==> src/rtl/joint_stepper_pkg.sv <==
// Shared types and elaboration helpers for the timed single-joint step/dir generator.
package joint_stepper_pkg;

   typedef enum logic [1:0] {IDLE, SETUP, PULSE, LOW} state_t;

   // Shortest period that still leaves the full DIR hold window after every pulse.
   function automatic int unsigned min_period(input int unsigned pulse_len,
                                              input int unsigned dir_hold);
      return pulse_len + dir_hold;
   endfunction

   function automatic bit pulse_len_ok(input int unsigned pulse_len);
      return pulse_len >= 1;
   endfunction

endpackage

==> src/rtl/joint_cmd_abs.sv <==
// Saturating magnitude and sign decode of the signed period command.
module joint_cmd_abs #(
   parameter int unsigned WIDTH = 32
) (
   input  logic signed [WIDTH-1:0] cmd,
   output logic        [WIDTH-1:0] mag,
   output logic                    pos,
   output logic                    nonzero
);

   localparam logic [WIDTH-1:0] MOST_NEG = {1'b1, {(WIDTH-1){1'b0}}};
   localparam logic [WIDTH-1:0] MOST_POS = {1'b0, {(WIDTH-1){1'b1}}};
   localparam logic [WIDTH-1:0] ONE      = WIDTH'(1);

   logic [WIDTH-1:0] raw;

   assign raw     = cmd;
   assign nonzero = |raw;
   assign pos     = !raw[WIDTH-1] && nonzero;

   always_comb begin
      mag = raw;
      if (raw[WIDTH-1]) begin
         // The most negative value has no positive twin; clamp it.
         mag = (raw == MOST_NEG) ? MOST_POS : (~raw + ONE);
      end
   end

endmodule

==> src/rtl/joint_stepper_timed.sv <==
// Step/direction generator for one joint with DIR setup/hold timing, fixed-width pulses,
// period clamping and a step-count position feedback.
module joint_stepper_timed
   import joint_stepper_pkg::*;
#(
   parameter int unsigned WIDTH     = 32,
   parameter int unsigned PULSE_LEN = 50,
   parameter int unsigned DIR_SETUP = 25,
   parameter int unsigned DIR_HOLD  = 25,
   parameter bit          STP_INV   = 1'b0,
   parameter bit          DIR_INV   = 1'b0
) (
   input  logic                    clk,
   input  logic                    rst_n,
   input  logic                    jointEnable,
   input  logic signed [WIDTH-1:0] jointFreqCmd,
   output logic signed [WIDTH-1:0] jointFeedback,
   output logic                    jointBusy,
   output logic                    DIR,
   output logic                    STP
);

   if (!pulse_len_ok(PULSE_LEN)) begin : gen_bad_pulse_len
      $error("joint_stepper_timed: PULSE_LEN must be at least 1");
   end

   localparam logic [WIDTH-1:0] ONE       = WIDTH'(1);
   localparam logic [WIDTH-1:0] PLEN      = WIDTH'(PULSE_LEN);
   localparam logic [WIDTH-1:0] SETUP_LEN = WIDTH'(DIR_SETUP);
   localparam logic [WIDTH-1:0] HOLD_LEN  = WIDTH'(DIR_HOLD);
   localparam logic [WIDTH-1:0] MIN_T     = WIDTH'(min_period(PULSE_LEN, DIR_HOLD));

   state_t           state_q, state_d;
   logic [WIDTH-1:0] cnt_q, cnt_d;
   logic [WIDTH-1:0] t_q, t_d;
   logic [WIDTH-1:0] fb_q, fb_d;
   logic             dir_q, dir_d;
   logic             step_q, busy_q;

   logic [WIDTH-1:0] cmd_mag, t_cmd, cnt_inc, low_len;
   logic             cmd_pos, cmd_nz, stop_req, low_done;
   logic             go_eval, start_pulse;

   joint_cmd_abs #(
      .WIDTH (WIDTH)
   ) u_cmd_abs (
      .cmd     (jointFreqCmd),
      .mag     (cmd_mag),
      .pos     (cmd_pos),
      .nonzero (cmd_nz)
   );

   assign t_cmd    = (cmd_mag < MIN_T) ? MIN_T : cmd_mag;
   assign stop_req = !jointEnable || !cmd_nz;
   assign cnt_inc  = cnt_q + ONE;
   assign low_len  = t_q - PLEN;
   // Disabling cuts LOW short, but never below the DIR hold window.
   assign low_done = (cnt_inc == low_len) || (!jointEnable && (cnt_inc >= HOLD_LEN));

   always_comb begin
      state_d     = state_q;
      cnt_d       = cnt_inc;
      t_d         = t_q;
      dir_d       = dir_q;
      fb_d        = fb_q;
      go_eval     = 1'b0;
      start_pulse = 1'b0;

      unique case (state_q)
         IDLE: go_eval = 1'b1;
         SETUP: begin
            if (stop_req) begin
               state_d = IDLE;
               cnt_d   = '0;
            end else if (cmd_pos != dir_q) begin
               dir_d = cmd_pos;
               cnt_d = '0;
            end else if (cnt_inc == SETUP_LEN) begin
               start_pulse = 1'b1;
            end
         end
         PULSE: begin
            if (cnt_inc == PLEN) begin
               if (low_len == '0) begin
                  go_eval = 1'b1;
               end else begin
                  state_d = LOW;
                  cnt_d   = '0;
               end
            end
         end
         LOW: if (low_done) go_eval = 1'b1;
         default: state_d = IDLE;
      endcase

      // Period boundary: same decision as from IDLE.
      if (go_eval) begin
         cnt_d = '0;
         if (stop_req) begin
            state_d = IDLE;
         end else if ((cmd_pos == dir_q) || (DIR_SETUP == 0)) begin
            dir_d       = cmd_pos;
            start_pulse = 1'b1;
         end else begin
            dir_d   = cmd_pos;
            state_d = SETUP;
         end
      end

      if (start_pulse) begin
         state_d = PULSE;
         cnt_d   = '0;
         t_d     = t_cmd;
         fb_d    = dir_d ? (fb_q + ONE) : (fb_q - ONE);
      end
   end

   always_ff @(posedge clk or negedge rst_n) begin
      if (!rst_n) begin
         state_q <= IDLE;
         cnt_q   <= '0;
         t_q     <= '0;
         fb_q    <= '0;
         dir_q   <= 1'b0;
         step_q  <= 1'b0;
         busy_q  <= 1'b0;
      end else begin
         state_q <= state_d;
         cnt_q   <= cnt_d;
         t_q     <= t_d;
         fb_q    <= fb_d;
         dir_q   <= dir_d;
         step_q  <= (state_d == PULSE);
         busy_q  <= (state_d != IDLE);
      end
   end

   assign jointFeedback = fb_q;
   assign jointBusy     = busy_q;
   assign STP           = step_q ^ STP_INV;
   assign DIR           = dir_q ^ DIR_INV;

endmodule

==> config.mk <==
export PLATFORM = ihp-sg13g2
export DESIGN_NAME = joint_stepper_timed
export DESIGN_NICKNAME = d
export VERILOG_FILES = /design/src/rtl/joint_stepper_pkg.sv /design/src/rtl/joint_cmd_abs.sv /design/src/rtl/joint_stepper_timed.sv
export SDC_FILE = /design/constraint.sdc
export NUM_CORES = 1
export LEC_CHECK = 0
export BUFFER_PORTS_ARGS = -buffer_cell sg13g2_buf_2
export CAP_MARGIN = 20
export CORE_UTILIZATION = 42
export DETAILED_ROUTE_END_ITERATION = 16
export MAX_ROUTING_LAYER = Metal4
export SETUP_SLACK_MARGIN = 0.02
export SYNTH_ARGS = -nofsm -noshare
export SYNTH_HDL_FRONTEND = slang
export SYNTH_SLANG_ARGS = --single-unit
==> constraint.sdc <==
create_clock -name clk -period 6.97 [get_ports clk]
set_input_delay 1.394 -clock clk [delete_from_list [all_inputs] [get_ports clk]]
set_output_delay 1.394 -clock clk [all_outputs]
set_load 0.02 [all_outputs]
# After elaboration in Yosys (flattened, before gate mapping)
# Cells that the tools add are included.
# Widths: inputs -> output; s select.
# classes
n_addsub	5
order_cmp	2
n_eq_ne	10
n_mux	35
n_bitwise	1
n_reduce_logical	11
# op_table
cell	count
$mux 32	10
$add 32x1->32 const B	3
$pmux 32 s2	1
$eq 32x32->1	1
$eq 32x32->1 const B	1
$eq 32x5->1 const B	1
$eq 32x6->1 const B	1
$ge 32x5->1 const B	1
$logic_not 32->1	1
$lt 32x7->1 const B	1
$not 32->32	1
$reduce_or 32->1	1
$sub 32x1->32 const B	1
$sub 32x6->32 const B	1
$mux 1	15
$mux 2	7
$eq 2x2->1 const B	3
$pmux 2 s2	1
$logic_not 1->1	3
$pmux 1 s3	1
$eq 2x1->1 const B	1
$logic_and 1x1->1	2
$logic_not 2->1	1
$logic_or 1x1->1	2
other kinds (3)	3
# totals
reg_bits	101
input_bits	35
out_inout_bits	35
elab_cells	71

# Logic depth before layout (Yosys ltp)
# Gate-level depths: netlist of the first run.
# logic_depth
ltp_word	11
mapped_depth	19
mapped_depth_nobuf	12

# Hierarchy
# A second synthesis of the first run with hierarchy kept.
# unflattened
hier_cells	1041
hier_area_um2	15108.0
# by_module_without_submodules
module	n_inst	cells_each	area_per_inst_um2	seq_area_each_um2
joint_stepper_timed	1	858	13506.1	4947.9
joint_cmd_abs	1	183	1601.9	0.0

# Worst setup path before layout of the first run
# Ideal clock, no wire load.
# synth_path
kind	input-to-reg
start	input port jointFreqCmd[1]
end	register t_q[0]
setup_time_ns	0.127
arrival_ns	3.186
required_time_ns	6.843
slack_ns	3.657
path_stages	16
n_path_buf	4
cell_sequence	buf_4 nor4_2 nand3_1 buf_4 nor4_2 nand3_1 nand2b_1 buf_2 nand2b_1 o21ai_1 o21ai_1 nor4_2 a21oi_1 and2_1 buf_2 a22oi_1
# synth_via
elab_chain_cells	9
elab_cells_between_ends	19
cone_classes	add/sub (1); order compare (1); eq/ne (3); mux (9); bitwise (1); reduce/logical (4)
# synth_lines
element	line	source
start, declared	joint_stepper_timed.sv:16	input logic signed [WIDTH-1:0] jointFreqCmd,
branches (longest 9 deep; another with $add 32x1->32)	n/a	
end signal, assigned	joint_stepper_timed.sv:130	t_q <= t_d;
end, declared	joint_stepper_timed.sv:35	logic [WIDTH-1:0] t_q, t_d;
# Several ways; the timed one is not identified.
# A chain may end at the register's enable or synchronous reset.

# Final worst setup path of the first run
# layout_path
start	input port jointFreqCmd[1]
end	register cnt_q[24]
# layout_via
elab_chain_cells	10
elab_cells_between_ends	17
cone_classes	eq/ne (2); mux (11); reduce/logical (4)
# layout_lines
element	line	source
$reduce_or 32->1 *	joint_cmd_abs.sv:18	assign nonzero = |raw;
$logic_and 1x1->1	joint_cmd_abs.sv:19	assign pos = !raw[WIDTH-1] && nonzero;
$ne 1x1->1	joint_stepper_timed.sv:75	end else if (cmd_pos != dir_q) begin
$mux 1	joint_stepper_timed.sv:75	
$mux 1	joint_stepper_timed.sv:72	if (stop_req) begin
$mux 1	joint_stepper_timed.sv:69	unique case (state_q)
$mux 1	joint_stepper_timed.sv:101	end else if ((cmd_pos == dir_q) || (DIR_SETUP == 0)) begin
$mux 1	joint_stepper_timed.sv:99	if (stop_req) begin
$mux 1	joint_stepper_timed.sv:97	if (go_eval) begin
$mux 32 *	joint_stepper_timed.sv:110	if (start_pulse) begin
via cnt_d[24]	joint_stepper_timed.sv:34	logic [WIDTH-1:0] cnt_q, cnt_d;
end signal, assigned	joint_stepper_timed.sv:129	cnt_q <= cnt_d;
end, declared	joint_stepper_timed.sv:34	
# The timed path passes the listed nets; every way through them passes the cells marked *.

==> results of run 1 <==
## state kept, by name, indices dropped and copies added (netlist names)
signal	cells
DIR	1
STP	1
cnt_q	32
jointBusy	1
jointFeedback	32
state_q	2
t_q	31
## per-stage QoR
stage / utilization (%) / setup WS, ns / instance area, um2
floorplan: - / 3.66 / 15000
global placement: 42.4 / 3.00 / 14800
detailed placement: 42.4 / 2.90 / 14800
CTS: 44.8 / 3.23 / 15600
global route: 44.8 / 2.99 / 15600
finish: 44.8 / 3.22 / 15600
## cell families after synthesis
family / count (synthesis) / synth area share [%]
multiplexers: 36 / 4.35
AO/OA/AOI/OAI: 182 / 12.1
flip-flops: 100 / 32.7
buffers and inverters: 160 / 10.2
XOR/XNOR: 101 / 9.77
AND/OR/NAND/NOR: 480 / 30.9
## layout by cell type, fill, tap and decap left out, drive strengths merged, types with 28 or more instances in the layout
cell type	netlist	layout
nand2	71	71
xnor2	68	68
nor4	42	42
nand4	35	35
nand2b	28	28
inv	52	64
nor2	94	94
buf	108	147
xor2	33	33
nand3	34	34
o21ai	86	86
mux2	36	36
a21oi	48	48
and2	35	35
nor3	40	40
dfrbpq	100	100
## metal layers
layer	wire length (um)	part of all wire [%]
Metal2	15000	51
Metal3	13600	46
Metal4	931	3.2
Metal5	0	0
## worst max-delay path: stages
cell and delay, ns:
buf_2 0.09, nor4_2 0.22, nand3_1 0.33, nor4_2 0.32
and3_1 0.32, nor2_1 0.10, and2_1 0.12, or2_1 0.15
nand3_1 0.06, nor2b_2 0.21, buf_1 0.17, buf_1 0.17
buf_1 0.21, nor2_1 0.08
## worst max-delay path by stage
stage / startpoint / endpoint / slack [ns]
after global routing: jointFreqCmd[1] / cnt_q[24] / 2.99
after detailed placement: jointFreqCmd[1] / cnt_q[24] / 2.90
after global placement: jointFreqCmd[1] / cnt_q[21] / 3.00
after CTS: jointFreqCmd[1] / cnt_q[24] / 3.23
final: jointFreqCmd[1] / cnt_q[24] / 3.22
after floorplan: jointFreqCmd[1] / t_q[0] / 3.66
## power by group through the flow
stage	combinational (uW)	clock [uW]	sequential [uW]
after floorplan	511	0	1030
after CTS	554	539	1080
after global routing	611	561	1100
final	556	531	1080
after global placement	542	0	1090
after detailed placement	550	0	1090
## cell type report
type | instances | area (um2)
Fill cell | 2165 | 19300
Multi-Input combinational cell | 799 | 8570
Sequential cell | 100 | 4900
Timing Repair Buffer | 130 | 1070
Clock buffer | 17 | 749
Inverter | 52 | 283
Clock inverter | 12 | 65.3
==> results by group, run 1 <==
STA
  – Total negative slack: 0 ns
  – Hold Violations, Final: 0
  – Clk_skew: ~0.009 ns
  – Max-fanout violation count: 1
  – FMAX: between 200 and 300 MHz
  – Setup violators final: 0
  – Slew HR: a little over four fifths
  – Hold_ws: 0.277 ns
  – Unrepaired setup endpoints after global routing: false
  – Minimum clock period after layout: 3.75 ns
  – Pin slew with the least headroom to its limit: 0.383 ns
  – Final Max Slew Viols: 0
  – Final period util: 53.8%

Power and ir drop
  – Internal power: 1550 uW
  – Leak: 1.27 uW
  – Total power: 2170 uW
  – Cell Pwr Density: between 100 and 150 mW/mm2
  – Worst VDD drop: 3.97 mV
  – Seq pwr share: 49.9%
  – Sw power: 618 uW
  – Sw Ratio: 28.5%
  – Clock power frac: 24.5%
  – Logic gate share of total power: around a quarter

Setup path
  – Arr. time, crit path: approximately 3.9 ns
  – Required time of the critical path: 7.15 ns
  – CP Class: in -> reg
  – FF-to-FF End: jointFeedback[11]
  – Setup crit start kind: input pin
  – Reg-to-Reg Start: cnt_q[2]
  – Nature of the critical path endpoint: flop
  – Cells on worst reg2reg path: 16
  – Worst Path Max Fanout: 8
  – Flop2flop setup slack: 3.61 ns

Die
  – Core area: ~0.035 mm2
  – Well-Tap Cells: 0
  – Die X: around 220 um
  – Die area: ~0.05 mm2
  – # IOs: 70
  – Die height: around 220 um
  – Initial Utilization: 42.9%
  – FP Rows: 49

Synth
  – Post-synth net total: approximately 1,100
  – Syn_area_per_cell: between 10 and 15 um2
  – Post-synthesis sequential area ratio: roughly 33%
  – Synth Instances: 1,059
  – Yosys top cell area share: 32.7%
  – Cell Area, Synth: ~0.015 mm2
  – Warnings, synthesis: 1
  – Post-synth top flop: dfrbpq_1
  – Most numerous cell in the Yosys netlist: dfrbpq_1
  – Synth top cells by count: dfrbpq_1, nor2_1, o21ai_1
  – Ranking of synthesized cells by area: dfrbpq_1, xnor2_1, o21ai_1
  – Yosys top cell by area: dfrbpq_1
  – Number of synthesized register bits: 100
  – Yosys cell types: 37

GRT
  – Largest net degree at the start of global routing: 17
  – Gr usage total: 10.7%
  – Grt Metal2 use: between 10% and 20%
  – Metal3 Track Usage GR: 12.7%
  – Grt ovf: 0
  – First-pass GRT wire length: 46,800 um
  – Global route hottest layer: Metal2
  – Antenna violations before repair: 0
  – Number of global-route vias before repair: between 7,000 and 8,000
  – GR Util Metal4: 0%

CTS
  – Clock latency on the worst-skew pair: 0.30 ns
  – Htree depth: 4
  – Post-CTS Setup Bufs: 0
  – # hold bufs at CTS: 0
  – CTS clk-pin slew, worst paths: 0.03 ns
  – CTS Sinks: 100
  – Num CTS Buffers: 17
  – CTS tree: built
  – Clock Tree Root: buf_8
  – Post-CTS sizing: 0
  – Clock tree buffer depth: 2

Job
  – Max Cap Viol: 0

Cells and area
  – Area Growth Syn to Fin: 4.26%
  – N_diodes: 0
  – Fin cells: ~1,100
  – Share of layout cells above drive strength 1: between 10% and 20%
  – Nets: about 1,100

Worst hold path
  – Worst min path class: reg -> reg
  – Worst Hold End: jointFeedback[31]
  – Worst hold path cell count: 1
  – Hold Startpoint: jointFeedback[31]

Route
  – WL per Instance: between 20 and 30 um
  – Routed vias/inst: ~6.6
  – Drt total wl: slightly below 30,000 um
  – DR DRC count: 0
  – Detail Route Antenna Nets: 0
  – Starting DRT DRC Count: 514
  – TritonRoute pass-1 iters: 5
  – Via Count: 7,352

Place
  – # placed instances: 1,081
  – Port Buffers: 69
  – HPWL after detailed placement: 23,800 um
  – Routability cong.: between 0.6 and 0.7

Run status
  – Status: complete, but fails checks
  – Failing checks: fanout limit
Note: power is estimated with default switching activity, not from simulation.
==> run 2, diff against run 1 <==
- clock period: 6.97 -> 3.7 ns (I/O delays scaled with it)
==> run 2 against run 1 <==
Sequential power increased by 89%. Combinational power increased by 91%. Setup slack got worse by 2.8 ns. Critical endpoint is now jointFeedback[15]. Worst hold slack improved by 0.0082 ns. Final cell count increased by 0.54%. Highest routed layer unchanged. The run still ends with fanout limit unresolved. Die area unchanged.
==> results by group, run 2 (synthesis results as in run 1) <==
Setup path
  – FF-to-FF End: jointFeedback[15]
  – Flop2flop setup slack: 0.44 ns
  – CP Class: reg -> reg
  – Crit path max-delay family: simple AND/OR/NAND/NOR gates
  – Setup crit start kind: flop
  – WP depth: 13
  – Required time of the critical path: 3.88 ns
  – Worst Path Max Fanout: 8
  – Nature of the critical path endpoint: flop
  – CP Buf/Inv Count: 1
  – CP max stage delay: about 0.43 ns
  – Reg-to-Reg Start: cnt_q[10]
  – Arr. time, crit path: approximately 3.4 ns
  – Slowest-stage cell, CP: a221oi_1
  – CP endpoint: jointFeedback[15]
  – CP Cell Sequence: nand4_1 > nor4_2 > nand4_1 > a221oi_1 > o21ai_1 > a22oi_1 > nand4_1 > or2_1 > a221oi_1 > buf_1 > mux2_1 > nor2_2 > xnor2_1
  – Worst path most repeated cell: nand4_1
  – Cells on worst reg2reg path: 13
  – Crit path launch: cnt_q[10]

Route
  – Detail Route Antenna Nets: 0
  – Metal4 routed WL: 1060 um
  – Drt total wl: 30,300 um
  – WL per Instance: ~27 um
  – WL Metal3: 13,800 um
  – Routed vias/inst: 6.64
  – TritonRoute pass-1 iters: 5
  – Starting DRT DRC Count: 360
  – Via Count: 7,415
  – Max layer used: Metal4
  – DR DRC count: 0
  – Routed length on Metal2: 15,500 um

Run status
  – Failing checks: fanout limit
  – Status: complete, but fails checks

Cells and area
  – Most common cell after layout, fill and taps aside: dfrbpq_1
  – N_diodes: 0
  – Commonest cells after routing, fill and taps aside: dfrbpq_1, nor2_1, o21ai_1
  – Final instance area: 0.0157 mm2
  – Area Growth Syn to Fin: 4.56%
  – Nets: ~1,100
  – Fillers: about 2,100
  – Share of layout cells above drive strength 1: 10.2%

CTS
  – CTS tree: built
  – CTS clk-pin slew, worst paths: 0.03 ns
  – Clock tree buffer depth: 2
  – Clock latency on the worst-skew pair: 0.32 ns
  – CTS Sinks: 100
  – Num CTS Buffers: 17
  – Post-CTS Setup Bufs: 0
  – Post-CTS sizing: 0
  – # hold bufs at CTS: 0
  – Htree depth: 4
  – Clock Tree Root: buf_8

Power and ir drop
  – Seq pwr share: 49.7%
  – Worst VDD drop: around 4.5 mV
  – Clock power frac: 24.3%
  – Sw Ratio: approximately 29%
  – Leak: around 1.3 uW
  – Cell Pwr Density: 261 mW/mm2
  – Sw power: between 1000 and 1500 uW
  – Internal power: about 2900 uW
  – Logic gate share of total power: 25.9%

STA
  – Clk_skew: about 0.017 ns
  – Minimum clock period after layout: about 3.3 ns
  – Slew HR: 80.1%
  – Max-fanout violation count: 1
  – Hold Violations, Final: 0
  – Final Max Slew Viols: 0
  – Pin slew with the least headroom to its limit: around 0.5 ns
  – FMAX: 306 MHz
  – Hold_ws: 0.285 ns
  – Final period util: between 80% and 90%
  – Total negative slack: 0 ns
  – Setup violators final: 0
  – Unrepaired setup endpoints after global routing: false

GRT
  – Grt ovf: 0
  – Largest net degree at the start of global routing: 17
  – Antenna violations before repair: 0
  – Gr usage total: between 10% and 20%
  – Number of global-route vias before repair: 7,492
  – First-pass GRT wire length: 48,200 um

Die
  – Core area: 0.0349 mm2
  – Die area: 0.0502 mm2
  – FP Rows: 49
  – # IOs: 70
  – Die height: roughly 220 um
  – Initial Utilization: 42.9%
  – Well-Tap Cells: 0
  – Die X: 224 um

Place
  – HPWL after detailed placement: between 20,000 and 25,000 um
  – Dpl cell area: 0.0149 mm2
  – Port Buffers: slightly below 70
  – Routability cong.: 0.670

Worst hold path
  – Worst min path class: reg -> reg

Job
  – Max Cap Viol: 0
==> run 2: worst min-delay path by stage <==
stage | start | depth (start not counted) | slack, ns | end
2_1_floorplan | t_q[0] | 2 | 0.30 | t_q[0]
3_3_place_gp | jointFeedback[31] | 1 | 0.27 | jointFeedback[31]
3_5_place_dp | jointFeedback[31] | 1 | 0.28 | jointFeedback[31]
4_1_cts | jointFeedback[31] | 1 | 0.29 | jointFeedback[31]
5_1_grt | jointFeedback[31] | 1 | 0.31 | jointFeedback[31]
6_report | jointFeedback[31] | 1 | 0.28 | jointFeedback[31]
==> run 2: worst register-to-register path: stages (launching register included) <==
cell	delay [ns]
dfrbpq_1	0.27
nand4_1	0.34
nor4_2	0.30
nand4_1	0.26
a221oi_1	0.21
o21ai_1	0.09
a22oi_1	0.13
nand4_1	0.29
or2_1	0.17
a221oi_1	0.43
buf_1	0.27
mux2_1	0.21
nor2_2	0.06
xnor2_1	0.09
==> run 2: routing by layer <==
metal / GRT usage, % / vias up
Metal1: - / 3823
Metal2: 19.5 / 3412
Metal3: 13.1 / 180
Metal4: 0.243 / 0
Metal5: - / -
==> run 2: power groups by stage <==
stage,Sequential (uW),Combinational [uW],Clock (uW)
3_3_place_gp,2050,1040,0
5_1_grt,2070,1170,1060
2_1_floorplan,1930,962,0
6_report,2040,1060,997
3_5_place_dp,2050,1060,0
4_1_cts,2040,1060,1010
==> run 2: layout make-up <==
type	instances	area [um2]	area share (%)
clock buffers	17	749	4.78
clock inverters	12	65.3	0.416
inverters	52	283	1.80
multi-input cells	799	8570	54.7
flip-flops and latches	100	4900	31.2
repair buffers	136	1110	7.10
==> run 2: per-stage QoR <==
step | setup slack [ns] | utilization, % | total power [uW] | cells
2_1_floorplan | 1.04 | - | 2900 | 1059
3_3_place_gp | 0.481 | 42.6 | 3090 | 1087
3_5_place_dp | 0.474 | 42.6 | 3110 | 1087
4_1_cts | 0.458 | 44.9 | 4110 | 1116
5_1_grt | 0.181 | 44.9 | 4300 | 1116
6_report | 0.436 | 44.9 | 4100 | 1116
==> run 3, diff against run 2 <==
- CELL_PAD_IN_SITES_DETAIL_PLACEMENT: default -> 0
- CELL_PAD_IN_SITES_GLOBAL_PLACEMENT: default -> 2
- CORE_UTILIZATION: 42 -> 40
- PLACE_DENSITY_LB_ADDON: default -> 0.1
==> run 3 against run 2 <==
The run still ends with fanout limit unresolved. First-iteration DRC count decreased by 4.4%. Global-route usage rose by 0.30 points. Clock skew fell by 0.0066 ns. Final cell count grew 0.18%. Wire length rose by 5.7%. Total power rose by 0.79%. Setup slack got worse by 0.032 ns. Register-to-register slack worse by 0.03 ns. Largest power group unchanged.
==> results by group, run 3 (synthesis results as in run 1) <==
Run status
  – Status: complete, but fails checks
  – Failing checks: fanout limit

Cells and area
  – Nets: about 1,100
  – N_diodes: 0
  – Commonest cells after routing, fill and taps aside: dfrbpq_1, nor2_1, o21ai_1
  – Most common cell after layout, fill and taps aside: dfrbpq_1
  – Share of layout cells above drive strength 1: 10.4%
  – Area Growth Syn to Fin: 4.68%
  – Fillers: 2,327
  – Combined area of the multi-input logic cells: about 0.0086 mm2
  – Area occupied by registers: ~0.0049 mm2

STA
  – Slew HR: 82.8%
  – Total negative slack: 0 ns
  – Hold Violations, Final: 0
  – Unrepaired setup endpoints after global routing: false
  – Hold_ws: 0.295 ns
  – Minimum clock period after layout: approximately 3.3 ns
  – FMAX: 303 MHz
  – Setup violators final: 0
  – Final Max Slew Viols: 0
  – Final period util: 89.1%
  – Clk_skew: between 0.009 and 0.01 ns
  – Pin slew with the least headroom to its limit: 0.432 ns
  – Setup ws final: approximately 0.40 ns
  – Max-fanout violation count: 1

CTS
  – Num CTS Buffers: 17
  – Clock Tree Root: buf_8
  – CTS tree: built
  – CTS clk-pin slew, worst paths: 0.03 ns
  – Post-CTS sizing: 0
  – Clock tree buffer depth: 2
  – Post-CTS Setup Bufs: 0
  – CTS Sinks: 100
  – # hold bufs at CTS: 0
  – Htree depth: 4
  – Clock latency on the worst-skew pair: 0.31 ns

Die
  – Die area: 0.0523 mm2
  – Die height: between 200 and 250 um
  – Core area: roughly 0.036 mm2
  – Well-Tap Cells: 0
  – # IOs: 70
  – Initial Utilization: 41.1%
  – FP Rows: 50
  – Die X: 229 um

Route
  – Routed vias/inst: 6.50
  – Metal4 routed WL: roughly 340 um
  – Detail Route Antenna Nets: 0
  – Starting DRT DRC Count: 344
  – TritonRoute pass-1 iters: 4
  – WL per Instance: 28.7 um
  – Via Count: 7,264
  – Routed length on Metal2: between 15,000 and 20,000 um
  – DR DRC count: 0
  – WL Metal3: 16,300 um
  – Drt total wl: about 32,000 um

Power and ir drop
  – Worst VDD drop: 3.80 mV
  – Cell Pwr Density: approximately 260 mW/mm2
  – Leak: roughly 1.4 uW

Job
  – Max Cap Viol: 0

GRT
  – Grt ovf: 0
  – First-pass GRT wire length: 50,400 um
  – Largest net degree at the start of global routing: 17
  – Antenna violations before repair: 0
  – Gr usage total: 11.4%
  – Number of global-route vias before repair: 7,829

Setup path
  – CP Class: reg -> reg
  – Nature of the critical path endpoint: flop
  – Required time of the critical path: ~3.9 ns
  – Arr. time, crit path: 3.48 ns
  – Worst Path Max Fanout: 8
  – Setup crit start kind: flop

Place
  – Routability cong.: 0.622
  – HPWL after detailed placement: 25,800 um
  – Port Buffers: 69
  – DP Worst Slack: 0.392 ns

Worst hold path
  – Worst min path class: reg -> reg
==> run 3: changes by cell type in the layout (fill, tap and decap cells not counted) <==
cell / delta
buf_2: +2
==> run 3: layout make-up <==
class,count,share of cell area (%)
Sequential cell,100,31.2
Timing Repair Buffer,138,7.21
Clock buffer,17,4.77
Multi-Input combinational cell,799,54.6
Clock inverter,12,0.416
Inverter,52,1.80
==> run 3: path summary, 6_finish.rpt <==
kind	depth (start not counted)	end	slack (ns)	start
setup / recovery	16	jointFeedback[15]	0.40	cnt_q[8]
hold / removal	1	jointFeedback[31]	0.29	jointFeedback[31]
setup reg to reg	16	jointFeedback[15]	0.40	cnt_q[8]
hold reg to reg	1	jointFeedback[31]	0.29	jointFeedback[31]
max in group asynchronous	4	jointFeedback[14]	2.26	rst_n
min in group asynchronous	1	cnt_q[24]	0.71	rst_n
==> run 3: worst max-delay path: stages (launching register included) <==
cell,delay [ns]
dfrbpq_1,0.19
buf_1,0.20
and4_1,0.29
and4_1,0.24
buf_1,0.18
nand2_1,0.10
xor2_1,0.17
xor2_1,0.12
nor4_2,0.17
nand4_1,0.30
or2_1,0.17
a221oi_1,0.35
buf_2,0.20
buf_1,0.15
mux2_1,0.20
nor2_2,0.06
xnor2_1,0.09
==> run 3: routing by layer <==
metal	part of all wire (%)	global-route usage, %	up-vias
Metal5	0	-	-
Metal4	1.0	0.0167	0
Metal3	51	15.3	61
Metal2	48	17.9	3371
Metal1	-	-	3832
==> run 3: through the flow <==
step           power, uW  area [um2]  std cells  util, %
2_1_floorplan       2900       15000       1059        -
3_3_place_gp        3140       14900       1089     40.8
3_5_place_dp        3130       14900       1089     40.8
4_1_cts             4160       15700       1118     43.1
5_1_grt             4350       15700       1118     43.1
6_report            4130       15700       1118     43.1
==> run 3: report_power, final <==
part	internal, uW	switching, uW
sequential	1800	259
combinational	476	588
clock	658	353
total	2930	1200
